--- config.mk ---
export PLATFORM = asap7
export DESIGN_NAME = seg7_scan_driver
export DESIGN_NICKNAME = d
export VERILOG_FILES = /design/src/rtl/seg7_scan_driver.sv
export SDC_FILE = /design/constraint.sdc
export NUM_CORES = 1
export LEC_CHECK = 0
export ABC_CLOCK_PERIOD_IN_PS = 630
export BUFFER_PORTS_ARGS = -buffer_cell BUFx2_ASAP7_75t_R
export CAP_MARGIN = 25
export CELL_PAD_IN_SITES_DETAIL_PLACEMENT = 2
export CELL_PAD_IN_SITES_GLOBAL_PLACEMENT = 2
export CORE_UTILIZATION = 39
export CORNER = WC
export DETAILED_ROUTE_END_ITERATION = 16
export GPL_TIMING_DRIVEN = 0
export PLACE_DENSITY_LB_ADDON = 0.1
export SETUP_SLACK_MARGIN = 10.0
export SYNTH_ARGS = -nofsm -noshare
export SYNTH_HDL_FRONTEND = slang
export SYNTH_SLANG_ARGS = --single-unit
--- constraint.sdc ---
# times in ps, capacitances in fF
create_clock -name clk -period 630 [get_ports clk]
set_input_delay 126 -clock clk [delete_from_list [all_inputs] [get_ports clk]]
set_output_delay 126 -clock clk [all_outputs]
set_load 0.5 [all_outputs]
--- src/rtl/seg7_scan_driver.sv ---
// Time-multiplexed driver for a 4-digit common-anode seven-segment display with
// frame-aligned shadow buffers, per-digit blinking and anti-ghost guard cycles.
module seg7_scan_driver #(
  parameter int SCAN_DIV     = 100000,
  parameter int GUARD        = 2,
  parameter int BLINK_FRAMES = 50
) (
  input  logic        clk,
  input  logic        reset,
  input  logic        en,
  input  logic [15:0] digits_in,
  input  logic [3:0]  dp_in,
  input  logic [3:0]  blink_mask,
  output logic [3:0]  anode,
  output logic [6:0]  seg,
  output logic        dp,
  output logic        frame_start
);

  localparam int PC_W = $clog2(SCAN_DIV);
  localparam int BC_W = (BLINK_FRAMES > 1) ? $clog2(BLINK_FRAMES) : 1;

  localparam logic [PC_W-1:0] PC_LAST  = PC_W'(SCAN_DIV - 1);
  localparam logic [PC_W-1:0] PC_GUARD = PC_W'(GUARD);
  localparam logic [BC_W-1:0] BC_LAST  = BC_W'(BLINK_FRAMES - 1);

  logic [PC_W-1:0] pc;
  logic [1:0]      idx;
  logic [BC_W-1:0] blinkCnt;
  logic            blinkOff;

  logic [3:0][3:0] digSh;
  logic [3:0]      dpSh;
  logic [3:0]      bmSh;

  logic            tick;
  logic            frameWrap;
  logic            lit;
  logic            blank;
  logic [6:0]      segDec;

  assign tick      = (pc == PC_LAST);
  assign frameWrap = tick && (idx == 2'd3);

  // NOTE: every sequential block uses non-blocking assignments so all state
  // updates see the pre-edge values of their peers, independent of block order.
  always_ff @(posedge clk) begin
    if (reset) begin
      pc  <= '0;
      idx <= '0;
    end else if (tick) begin
      pc  <= '0;
      idx <= idx + 2'd1;
    end else begin
      pc  <= pc + 1'b1;
    end
  end

  // NOTE: the shadow buffers are ordinary flops, not a RAM, and are reset so the
  // first frame after reset shows "0000" instead of whatever powered up.
  always_ff @(posedge clk) begin
    if (reset) begin
      digSh <= '0;
      dpSh  <= '0;
      bmSh  <= '0;
    end else if (frameWrap) begin
      digSh <= digits_in;
      dpSh  <= dp_in;
      bmSh  <= blink_mask;
    end
  end

  always_ff @(posedge clk) begin
    if (reset) begin
      blinkCnt <= '0;
      blinkOff <= 1'b0;
    end else if (frameWrap) begin
      if (blinkCnt == BC_LAST) begin
        blinkCnt <= '0;
        blinkOff <= ~blinkOff;
      end else begin
        blinkCnt <= blinkCnt + 1'b1;
      end
    end
  end

  assign lit   = en && (pc >= PC_GUARD);
  assign blank = ~lit | (bmSh[idx] & blinkOff);

  // NOTE: segDec gets a default before the case so no path leaves it unassigned,
  // which would otherwise infer a latch.
  always_comb begin
    segDec = 7'h3F;
    case (digSh[idx])
      4'd0:    segDec = 7'h40;
      4'd1:    segDec = 7'h79;
      4'd2:    segDec = 7'h24;
      4'd3:    segDec = 7'h30;
      4'd4:    segDec = 7'h19;
      4'd5:    segDec = 7'h12;
      4'd6:    segDec = 7'h02;
      4'd7:    segDec = 7'h78;
      4'd8:    segDec = 7'h00;
      4'd9:    segDec = 7'h10;
      default: segDec = 7'h3F;
    endcase
  end

  // Registered pins; frame_start is asserted in the cycle whose state is slot 0, pc 0.
  always_ff @(posedge clk) begin
    if (reset) begin
      anode       <= 4'b1111;
      seg         <= 7'h7F;
      dp          <= 1'b1;
      frame_start <= 1'b0;
    end else begin
      anode       <= lit ? ~(4'b0001 << idx) : 4'b1111;
      seg         <= blank ? 7'h7F : segDec;
      dp          <= blank ? 1'b1 : ~dpSh[idx];
      frame_start <= frameWrap;
    end
  end

endmodule

==> flow_metrics.env, run 1 <==
export IMPL_wire_per_inst_um=1.835
export IMPL_syn_nets=367
export IMPL_htree_levels=3
export IMPL_area_growth_pct=15.10
export IMPL_fillCellCount=752
export IMPL_max_cap_violations=0
export IMPL_avgSynthCellArea_um2=0.1352
export IMPL_vdd_drop_max_uv=1321
export IMPL_routed_wl_um=868
export IMPL_synth_top_area_share_pct=39.96
export IMPL_die_w_um=12.86
export IMPL_m3_length_um=407
export IMPL_required_ps=702
export IMPL_initial_core_util_pct=40.42
export IMPL_power_leakage_nw=857.0
export IMPL_multiInputGateArea_um2=20.43
export IMPL_grt_total_usage_pct=6.766
export IMPL_postRouteAntennaNets=0
export IMPL_hp_class="input port to flip-flop"
export IMPL_postCtsSetupBuffers=0
export IMPL_synthXorXnorAreaFrac_pct=2.093
export IMPL_period_share_pct=83.35
export IMPL_insertion_delay_ps=90
export IMPL_ys_types=30
export IMPL_die_area_um2=165.3
export IMPL_cts_repair_resized=0
export IMPL_numCtsBuffers=9
export IMPL_ios=40
export IMPL_place_congestion=0.5133
export IMPL_crit_type="flip-flop to flip-flop"
export IMPL_seq_area_frac_synth_pct=39.96
export IMPL_clk_pin_slew_worst_paths_ps=33
export IMPL_die_h_um=12.86
export IMPL_rows=39
export IMPL_yosysMostFrequentCell="DFFHQNx1"
export IMPL_drc=0
export IMPL_critPathCaptureType="flip-flop"
export IMPL_cp_max_fo=10
export IMPL_syn_area_um2=45.97
export IMPL_hpwl_um=663.1
export IMPL_synthSimpleGateAreaFrac_pct=25.56
export IMPL_synth_common_cells="DFFHQNx1, NAND2x1, OA211x2"
export IMPL_first_iter_violations=57
export IMPL_wl_m4_um=41
export IMPL_slew_violations=0
export IMPL_m2_length_um=379
export IMPL_grt_setup_unrepaired="no"
export IMPL_regArea_um2=18.37
export IMPL_fin_hold_ws_ps=48.80
export IMPL_synth_warnings=1
export IMPL_grt_pass1_vias=3044
export IMPL_grt_max_degree=11
export IMPL_finalClockSkew_ps=5.997
export IMPL_p_per_area_nw_per_um2=3296
export IMPL_place_area_um2=51.09
export IMPL_synth_cells=340
export IMPL_startpoint_type="flip-flop"
export IMPL_viasPerCell=6.387
export IMPL_async_flop_share_pct=0
export IMPL_period_needed_ps=525.1
export IMPL_antennaDiodeCount=0
export IMPL_hold_viol=0
export IMPL_grt_pass1_wl_mm=1.409
export IMPL_coreArea_um2=113.7
export IMPL_tightest_slew_ps=100.9
export IMPL_firstDrtPassIters=3
export IMPL_synth_seq_cells=63
export IMPL_max_freq_mhz=1904
export IMPL_synth_fa_ha_area_share_pct=0
export IMPL_synthTopCellsByArea="DFFHQNx1, OA211x2, NAND2x1"
export IMPL_yosys_area_top_type="DFFHQNx1"
export IMPL_via_count=3021
export IMPL_cts_sinks=63
export IMPL_nets=417
export IMPL_outcome="finished, final reports clean"
export IMPL_setup_viol=0
export IMPL_cts_root_buf="BUFx4"
export IMPL_tritoncts="done"
export IMPL_synth_ff_type="DFFHQNx1"
export IMPL_cts_path_max_buffers=2
export IMPL_cp_arrival_ps=597
export IMPL_io_buffer_count=39
export IMPL_holdBufCountCts=0
export IMPL_synth_comb_area_leader="simple AND/OR/NAND/NOR gates"
export IMPL_fin_setup_tns_ps=0
export IMPL_fin_area_um2=52.91
export IMPL_grt_overflow_total=0
export IMPL_timing_slew_headroom_pct=68.46
export IMPL_synth_compound_area_share_pct=16.78
export IMPL_drive_above_1_share_pct=43.54
-- flip-flops by register name (all words and copies together) (netlist names) --
register,flops
seg,7
dpSh,4
digSh,16
anode,4
frame_start,1
blinkOff,1
idx,2
dp,1
pc,17
blinkCnt,6
bmSh,4
-- through the flow --
stage	setup slack, ps	instances	utilization, %	total power [mW]
after global placement	112.6	457	44.92	0.1063
after CTS	107.6	473	46.53	0.1760
after floorplan	133.7	340	-	0.1028
after detailed placement	110.7	457	44.92	0.1064
after global routing	92.43	473	46.53	0.1793
final	104.9	473	46.53	0.1744
-- critical path, stage by stage (launching register included) --
cell      delay, ps
DFFHQNx1        104
OR5x2           115
OR2x2            53
OR4x1            64
BUFx6f           44
BUFx12f          38
NAND2x1          17
OA211x2          44
BUFx6f           23
-- power by group --
group	switching (mW)	leakage (nW)	total (mW)	internal, mW
logic	0.00286	657	0.00760	0.00408
clock network	0.0329	31.0	0.0717	0.0388
registers	0.000699	169	0.0951	0.0942
total	0.0364	857	0.174	0.137
-- cells by family after synthesis --
kind of cell | count (synthesis)
AND/OR/NAND/NOR | 128
XOR/XNOR | 6
AO/OA/AOI/OAI | 68
buffers and inverters | 75
flip-flops | 63
-- metal layers --
metal	share of wire, %	track usage [%]	vias up
M1	-	-	1236
M2	44	14.84	1656
M3	47	12.89	91
M4	4.7	2.223	36
M5	4.4	3.318	2
M6	0	0	0
M7	0	0	-
-- area by class of cell --
cell class | count | area share, %
Sequential cell | 63 | 34.72
Buffer | 45 | 11.08
Multi-Input combinational cell | 202 | 38.61
Clock buffer | 15 | 3.307
Inverter | 30 | 2.480
Timing Repair Buffer | 39 | 5.373
Tap cell | 78 | 4.299
Clock inverter | 1 | 0.1378
-- final timing paths --
kind,from,to,slack (ps),depth (start not counted)
worst min register to register,blinkCnt[5]$_SDFFE_PP0P_,blinkCnt[5]$_SDFFE_PP0P_,103,2
worst max register to register,pc[3]$_SDFF_PP0_,digSh[14]$_SDFFE_PP0P_,105,8
worst max-delay path,pc[3]$_SDFF_PP0_,digSh[14]$_SDFFE_PP0P_,105,8
worst min-delay path,reset,frame_start$_SDFF_PP0_,49,2
-- cells in the final DEF, fill, tap and decap left out, drive strengths merged --
cell type  instances
BUF               99
OR3               16
OA211             36
XNOR2              1
OA21               3
AND3              20
AOI21              1
OR5                6
XOR2               5
DFFHQN            63
AO21              10
OAI21             14
OAI22              2
OR2               13
OR4                8
NAND2             47
NOR2               6
INV               31
AO221              2
AND4               4
AND2               8
No activity file was read; power rests on OpenSTA's default activity.
==> inputs of run 2 (changes only) <==
- ABC_CLOCK_PERIOD_IN_PS: 630 -> 520
- clock period: 630 -> 520 ps (I/O delays scaled with it)
==> run 2 against run 1 <==
Against the previous run:
- power up 21%
- critical path type unchanged
- hold slack got worse by 22 ps
- routed wire length is 1.3% higher
- core utilization is 0.46 points higher
- fmax up 6.0%
- sequential power is 21% higher
- sequential cell count unchanged
- setup slack got worse by 80 ps
==> flow_metrics.env, run 2 (synthesis gave the netlist of run 1 again) <==
export IMPL_firstDrtPassIters=3
export IMPL_setup_viol=0
export IMPL_switchingPower_uw=44.40
export IMPL_finalClockSkew_ps=6.180
export IMPL_first_iter_violations=55
export IMPL_pre_cts_ws_ps=0.7317
export IMPL_cp_max_fo=10
export IMPL_cts_sinks=63
export IMPL_place_area_um2=51.09
export IMPL_tritoncts="done"
export IMPL_pwr_share_clk_pct=41.1
export IMPL_drc=0
export IMPL_die_h_um=12.86
export IMPL_io_buffer_count=39
export IMPL_reg2regPathDepth=8
export IMPL_initial_core_util_pct=40.42
export IMPL_pwr_share_seq_pct=54.1
export IMPL_fin_area_um2=53.44
export IMPL_intPower_uw=166.4
export IMPL_worstReg2RegStart="pc[3]$_SDFF_PP0_"
export IMPL_outcome="finished, final reports clean"
export IMPL_rrSetupSlack_ps=25
export IMPL_routed_wl_um=879
export IMPL_final_common_cell="DFFHQNx1"
export IMPL_clk_pin_slew_worst_paths_ps=33
export IMPL_tightest_slew_ps=100.6
export IMPL_numCtsBuffers=9
export IMPL_power_leakage_nw=867.3
export IMPL_p_per_area_nw_per_um2=3962
export IMPL_layout_common_cells="DFFHQNx1, BUFx2, NAND2x1"
export IMPL_setup_slack_ps=24.73
export IMPL_insertion_delay_ps=90
export IMPL_hold_viol=0
export IMPL_critPathCaptureType="flip-flop"
export IMPL_holdBufCountCts=0
export IMPL_holdPathEnd="frame_start$_SDFF_PP0_"
export IMPL_viasPerCell=6.367
export IMPL_postRouteAntennaNets=0
export IMPL_combPwrFrac_pct=4.7
export IMPL_area_growth_pct=16.24
export IMPL_drive_above_1_share_pct=44.53
export IMPL_hp_start="reset"
export IMPL_hpwl_um=663.1
export IMPL_timing_slew_headroom_pct=68.55
export IMPL_wire_per_inst_um=1.831
export IMPL_grt_total_usage_pct=6.834
export IMPL_grt_setup_unrepaired="no"
export IMPL_period_needed_ps=495.3
export IMPL_period_share_pct=95.24
export IMPL_nets=424
export IMPL_reg2reg_to="digSh[14]$_SDFFE_PP0P_"
export IMPL_rows=39
export IMPL_grt_overflow_total=0
export IMPL_ios=40
export IMPL_grt_pass1_wl_mm=1.426
export IMPL_hp_class="input port to flip-flop"
export IMPL_top_register="pc"
export IMPL_cts_path_max_buffers=2
export IMPL_grt_pass1_vias=3082
export IMPL_crit_type="flip-flop to flip-flop"
export IMPL_cp_arrival_ps=567
export IMPL_slew_violations=0
export IMPL_cts_root_buf="BUFx4"
export IMPL_hold_path_depth=2
export IMPL_fin_setup_tns_ps=0
export IMPL_htree_levels=3
export IMPL_switching_share_pct=20.97
export IMPL_required_ps=592
export IMPL_die_area_um2=165.3
export IMPL_grt_max_degree=11
export IMPL_die_w_um=12.86
export IMPL_vdd_drop_max_uv=1600
export IMPL_largest_register_ffs=17
export IMPL_largestRegisters="pc x17, digSh x16, seg x7"
export IMPL_antennaDiodeCount=0
export IMPL_via_count=3056
export IMPL_place_congestion=0.5133
export IMPL_coreArea_um2=113.7
export IMPL_startpoint_type="flip-flop"
export IMPL_max_cap_violations=0
export IMPL_max_freq_mhz=2019
[run 2: cell count changes in the layout (fill, tap and decap cells not counted), sizes merged]
cell  delta
BUF      +7
[run 2: area by class of cell]
type	count	area [um2]
Fill cell	757	60.29
Multi-Input combinational cell	202	20.43
Sequential cell	63	18.37
Buffer	45	5.876
Timing Repair Buffer	46	3.353
Tap cell	78	2.274
Clock buffer	15	1.750
Inverter	30	1.312
Clock inverter	1	0.07290
[run 2: critical path, stage by stage (launching register included)]
cell	delay, ps
DFFHQNx1	87
OR5x2	105
OR2x2	51
OR4x1	64
BUFx6f	44
BUFx12f	38
NAND2x1	17
OA211x2	44
BUFx6f	23
[run 2: worst max-delay path by stage]
stage / start / end / slack, ps
after floorplan: pc[3]$_SDFF_PP0_ / pc[15]$_SDFF_PP0_ / 24
after global placement: pc[1]$_SDFF_PP0_ / digSh[13]$_SDFFE_PP0P_ / 3
after detailed placement: pc[3]$_SDFF_PP0_ / pc[15]$_SDFF_PP0_ / 0.7
after CTS: pc[4]$_SDFF_PP0_ / digSh[14]$_SDFFE_PP0P_ / 17
after global routing: pc[3]$_SDFF_PP0_ / digSh[8]$_SDFFE_PP0P_ / 10
final: pc[3]$_SDFF_PP0_ / digSh[14]$_SDFFE_PP0P_ / 25
[run 2: routing by layer]
layer / vias to the layer above / global-route usage (%) / wire, um
M4: 36 / 2.223 / 41
M6: 0 / 0 / 0
M3: 91 / 13.04 / 413
M7: - / 0 / 0
M2: 1677 / 15.02 / 385
M5: 2 / 3.318 / 38
M1: 1250 / - / -
[run 2: metrics by stage]
step / util, % / total power, mW / hold WS, ps / cells
after global placement: 44.92 / 0.1286 / 101.5 / 457
after CTS: 46.85 / 0.2135 / 23.79 / 478
after global routing: 46.99 / 0.2174 / 20.98 / 480
after floorplan: - / 0.1243 / 97.65 / 340
after detailed placement: 44.92 / 0.1287 / 102.7 / 457
final: 46.99 / 0.2117 / 26.76 / 480
[run 2: what timing repair did]
action                                  in CTS  in global routing
setup buffers                                5                  2
endpoints found under the setup margin      22                 24
pin swaps                                    0                  1
gates resized for setup                      0                  1
[run 2: power by group through the flow]
| stage | combinational (mW) | sequential [mW] | clock [mW] |
|---|---|---|---|
| floorplan | 0.00499 | 0.119 | 0 |
| global placement | 0.00916 | 0.119 | 0 |
| detailed placement | 0.00921 | 0.119 | 0 |
| CTS | 0.0102 | 0.115 | 0.0887 |
| global route | 0.0106 | 0.115 | 0.0923 |
| finish | 0.0100 | 0.115 | 0.0870 |
==> inputs of run 3 (changes only) <==
- BUFFER_PORTS_ARGS: -buffer_cell BUFx2_ASAP7_75t_R -> -buffer_cell BUFx3_ASAP7_75t_R
==> run 3 against run 2 <==
Against the previous run:
- setup slack improved by 4.3 ps
- fmax rose by 0.88%
- core utilization rose by 0.54 points
- combinational power rose by 12%
- sequential cell count did not move
- register-to-register slack improved by 4 ps
- power rose by 1.5%
- global-route usage rose by 0.067 points
- count of clock-buffer cells in the layout did not move
- largest power group unchanged
- clock skew rose by 0.89 ps
==> flow_metrics.env, run 3 (synthesis gave the netlist of run 1 again) <==
export IMPL_cts_sinks=63
export IMPL_power_total_uw=214.9
export IMPL_startpoint_type="flip-flop"
export IMPL_grt_setup_unrepaired="no"
export IMPL_hold_viol=0
export IMPL_p_per_area_nw_per_um2=3977
export IMPL_initial_core_util_pct=40.42
export IMPL_cp_slowest_cell="OR5x2"
export IMPL_clk_pin_slew_worst_paths_ps=31
export IMPL_fillCellCount=736
export IMPL_hp_class="input port to flip-flop"
export IMPL_layout_common_cells="DFFHQNx1, NAND2x1, BUFx3"
export IMPL_grt_most_used_layer="M2"
export IMPL_die_area_um2=165.3
export IMPL_final_common_cell="DFFHQNx1"
export IMPL_finalClockSkew_ps=7.074
export IMPL_layout_cells_non_filler=480
export IMPL_crit_family="simple AND/OR/NAND/NOR gates"
export IMPL_grt_util_m3_pct=13.83
export IMPL_slowest_delay_ps=104
export IMPL_antennaDiodeCount=0
export IMPL_wire_per_inst_um=1.825
export IMPL_drive_above_1_share_pct=44.53
export IMPL_first_iter_violations=44
export IMPL_htree_levels=3
export IMPL_path_buf_inv=3
export IMPL_largest_register_ffs=17
export IMPL_via_count=2999
export IMPL_rows=39
export IMPL_nets=424
export IMPL_ios=40
export IMPL_coreArea_um2=113.7
export IMPL_grt_pass1_vias=3128
export IMPL_hpwl_um=650.5
export IMPL_m3_length_um=425
export IMPL_crit_type="flip-flop to flip-flop"
export IMPL_power_leakage_nw=890.7
export IMPL_m2_length_um=386
export IMPL_cts_path_max_buffers=2
export IMPL_cts_root_buf="BUFx4"
export IMPL_place_inst=457
export IMPL_use_m4_pct=2.586
export IMPL_drc=0
export IMPL_slew_violations=0
export IMPL_grt_total_usage_pct=6.901
export IMPL_wl_m4_um=33
export IMPL_die_h_um=12.86
export IMPL_tightest_slew_ps=101.1
export IMPL_crit_chain="OR5x2 -> OR2x2 -> OR4x1 -> BUFx6f -> BUFx12f -> NAND2x1 -> OA211x2 -> BUFx6f"
export IMPL_tritoncts="done"
export IMPL_area_growth_pct=17.57
export IMPL_outcome="finished, final reports clean"
export IMPL_cp_arrival_ps=565
export IMPL_firstDrtPassIters=3
export IMPL_viasPerCell=6.248
export IMPL_fin_setup_tns_ps=0
export IMPL_top_register="pc"
export IMPL_postRouteAntennaNets=0
export IMPL_place_congestion=0.5222
export IMPL_max_cap_violations=0
export IMPL_critPathCaptureType="flip-flop"
export IMPL_required_ps=594
export IMPL_setup_viol=0
export IMPL_gr_usage_m2_pct=14.88
export IMPL_grt_max_degree=11
export IMPL_io_buffer_count=39
export IMPL_max_freq_mhz=2037
export IMPL_period_needed_ps=491.0
export IMPL_routed_wl_um=876
export IMPL_grt_overflow_total=0
export IMPL_grt_pass1_wl_mm=1.444
export IMPL_path_common_cell="BUFx6f"
export IMPL_timing_slew_headroom_pct=68.40
export IMPL_cp_max_fo=10
export IMPL_die_w_um=12.86
export IMPL_insertion_delay_ps=92
export IMPL_numCtsBuffers=9
export IMPL_vdd_drop_max_uv=2123
export IMPL_largestRegisters="pc x17, digSh x16, seg x7"
export IMPL_period_share_pct=94.41
## run 3: cell type report
cell class | instances | area (um2) | share of cell area, %
Buffer | 45 | 5.876 | 10.87
Clock buffer | 15 | 1.793 | 3.318
Clock inverter | 1 | 0.07290 | 0.1349
Inverter | 30 | 1.312 | 2.428
Multi-Input combinational cell | 202 | 20.43 | 37.79
Sequential cell | 63 | 18.37 | 33.99
Tap cell | 78 | 2.274 | 4.208
Timing Repair Buffer | 46 | 3.922 | 7.257
## run 3: routing by layer
metal | vias up | part of all wire [%]
M5 | 2 | 3.3
M1 | 1250 | -
M4 | 31 | 3.8
M3 | 86 | 49
M2 | 1630 | 44
M6 | 0 | 0.23
M7 | - | 0
## run 3: worst paths after layout
| path | to | startpoint | slack [ps] | depth (start not counted) |
|---|---|---|---|---|
| max | bmSh[0]$_SDFFE_PP0P_ | pc[1]$_SDFF_PP0_ | 29 | 8 |
| min reg2reg | pc[10]$_SDFF_PP0_ | pc[10]$_SDFF_PP0_ | 102 | 2 |
| max reg2reg | bmSh[0]$_SDFFE_PP0P_ | pc[1]$_SDFF_PP0_ | 29 | 8 |
| min | frame_start$_SDFF_PP0_ | reset | 23 | 2 |
## run 3: power breakdown
group,internal (mW),switching [mW]
Sequential,0.114,0.000381
Clock,0.0493,0.0397
Combinational,0.00641,0.00411
Total,0.170,0.0442
## run 3: what timing repair did
action / in CTS / in global routing
gates resized for setup: 0 / 1
setup buffers: 5 / 2
setup endpoints to repair: 22 / 26
hold buffers: 0 / 0
pin swaps: 0 / 1
## run 3: through the flow
stage          worst slack, ps  area, um2  util [%]  hold slack, ps
2_1_floorplan            23.66      45.97         -           97.65
3_3_place_gp             1.211      51.66     45.42           101.5
3_5_place_dp            -3.334      51.66     45.42           102.9
4_1_cts                  17.09      53.89     47.38           21.14
5_1_grt                  15.84      54.05     47.53           16.26
6_report                 29.05      54.05     47.53           23.42
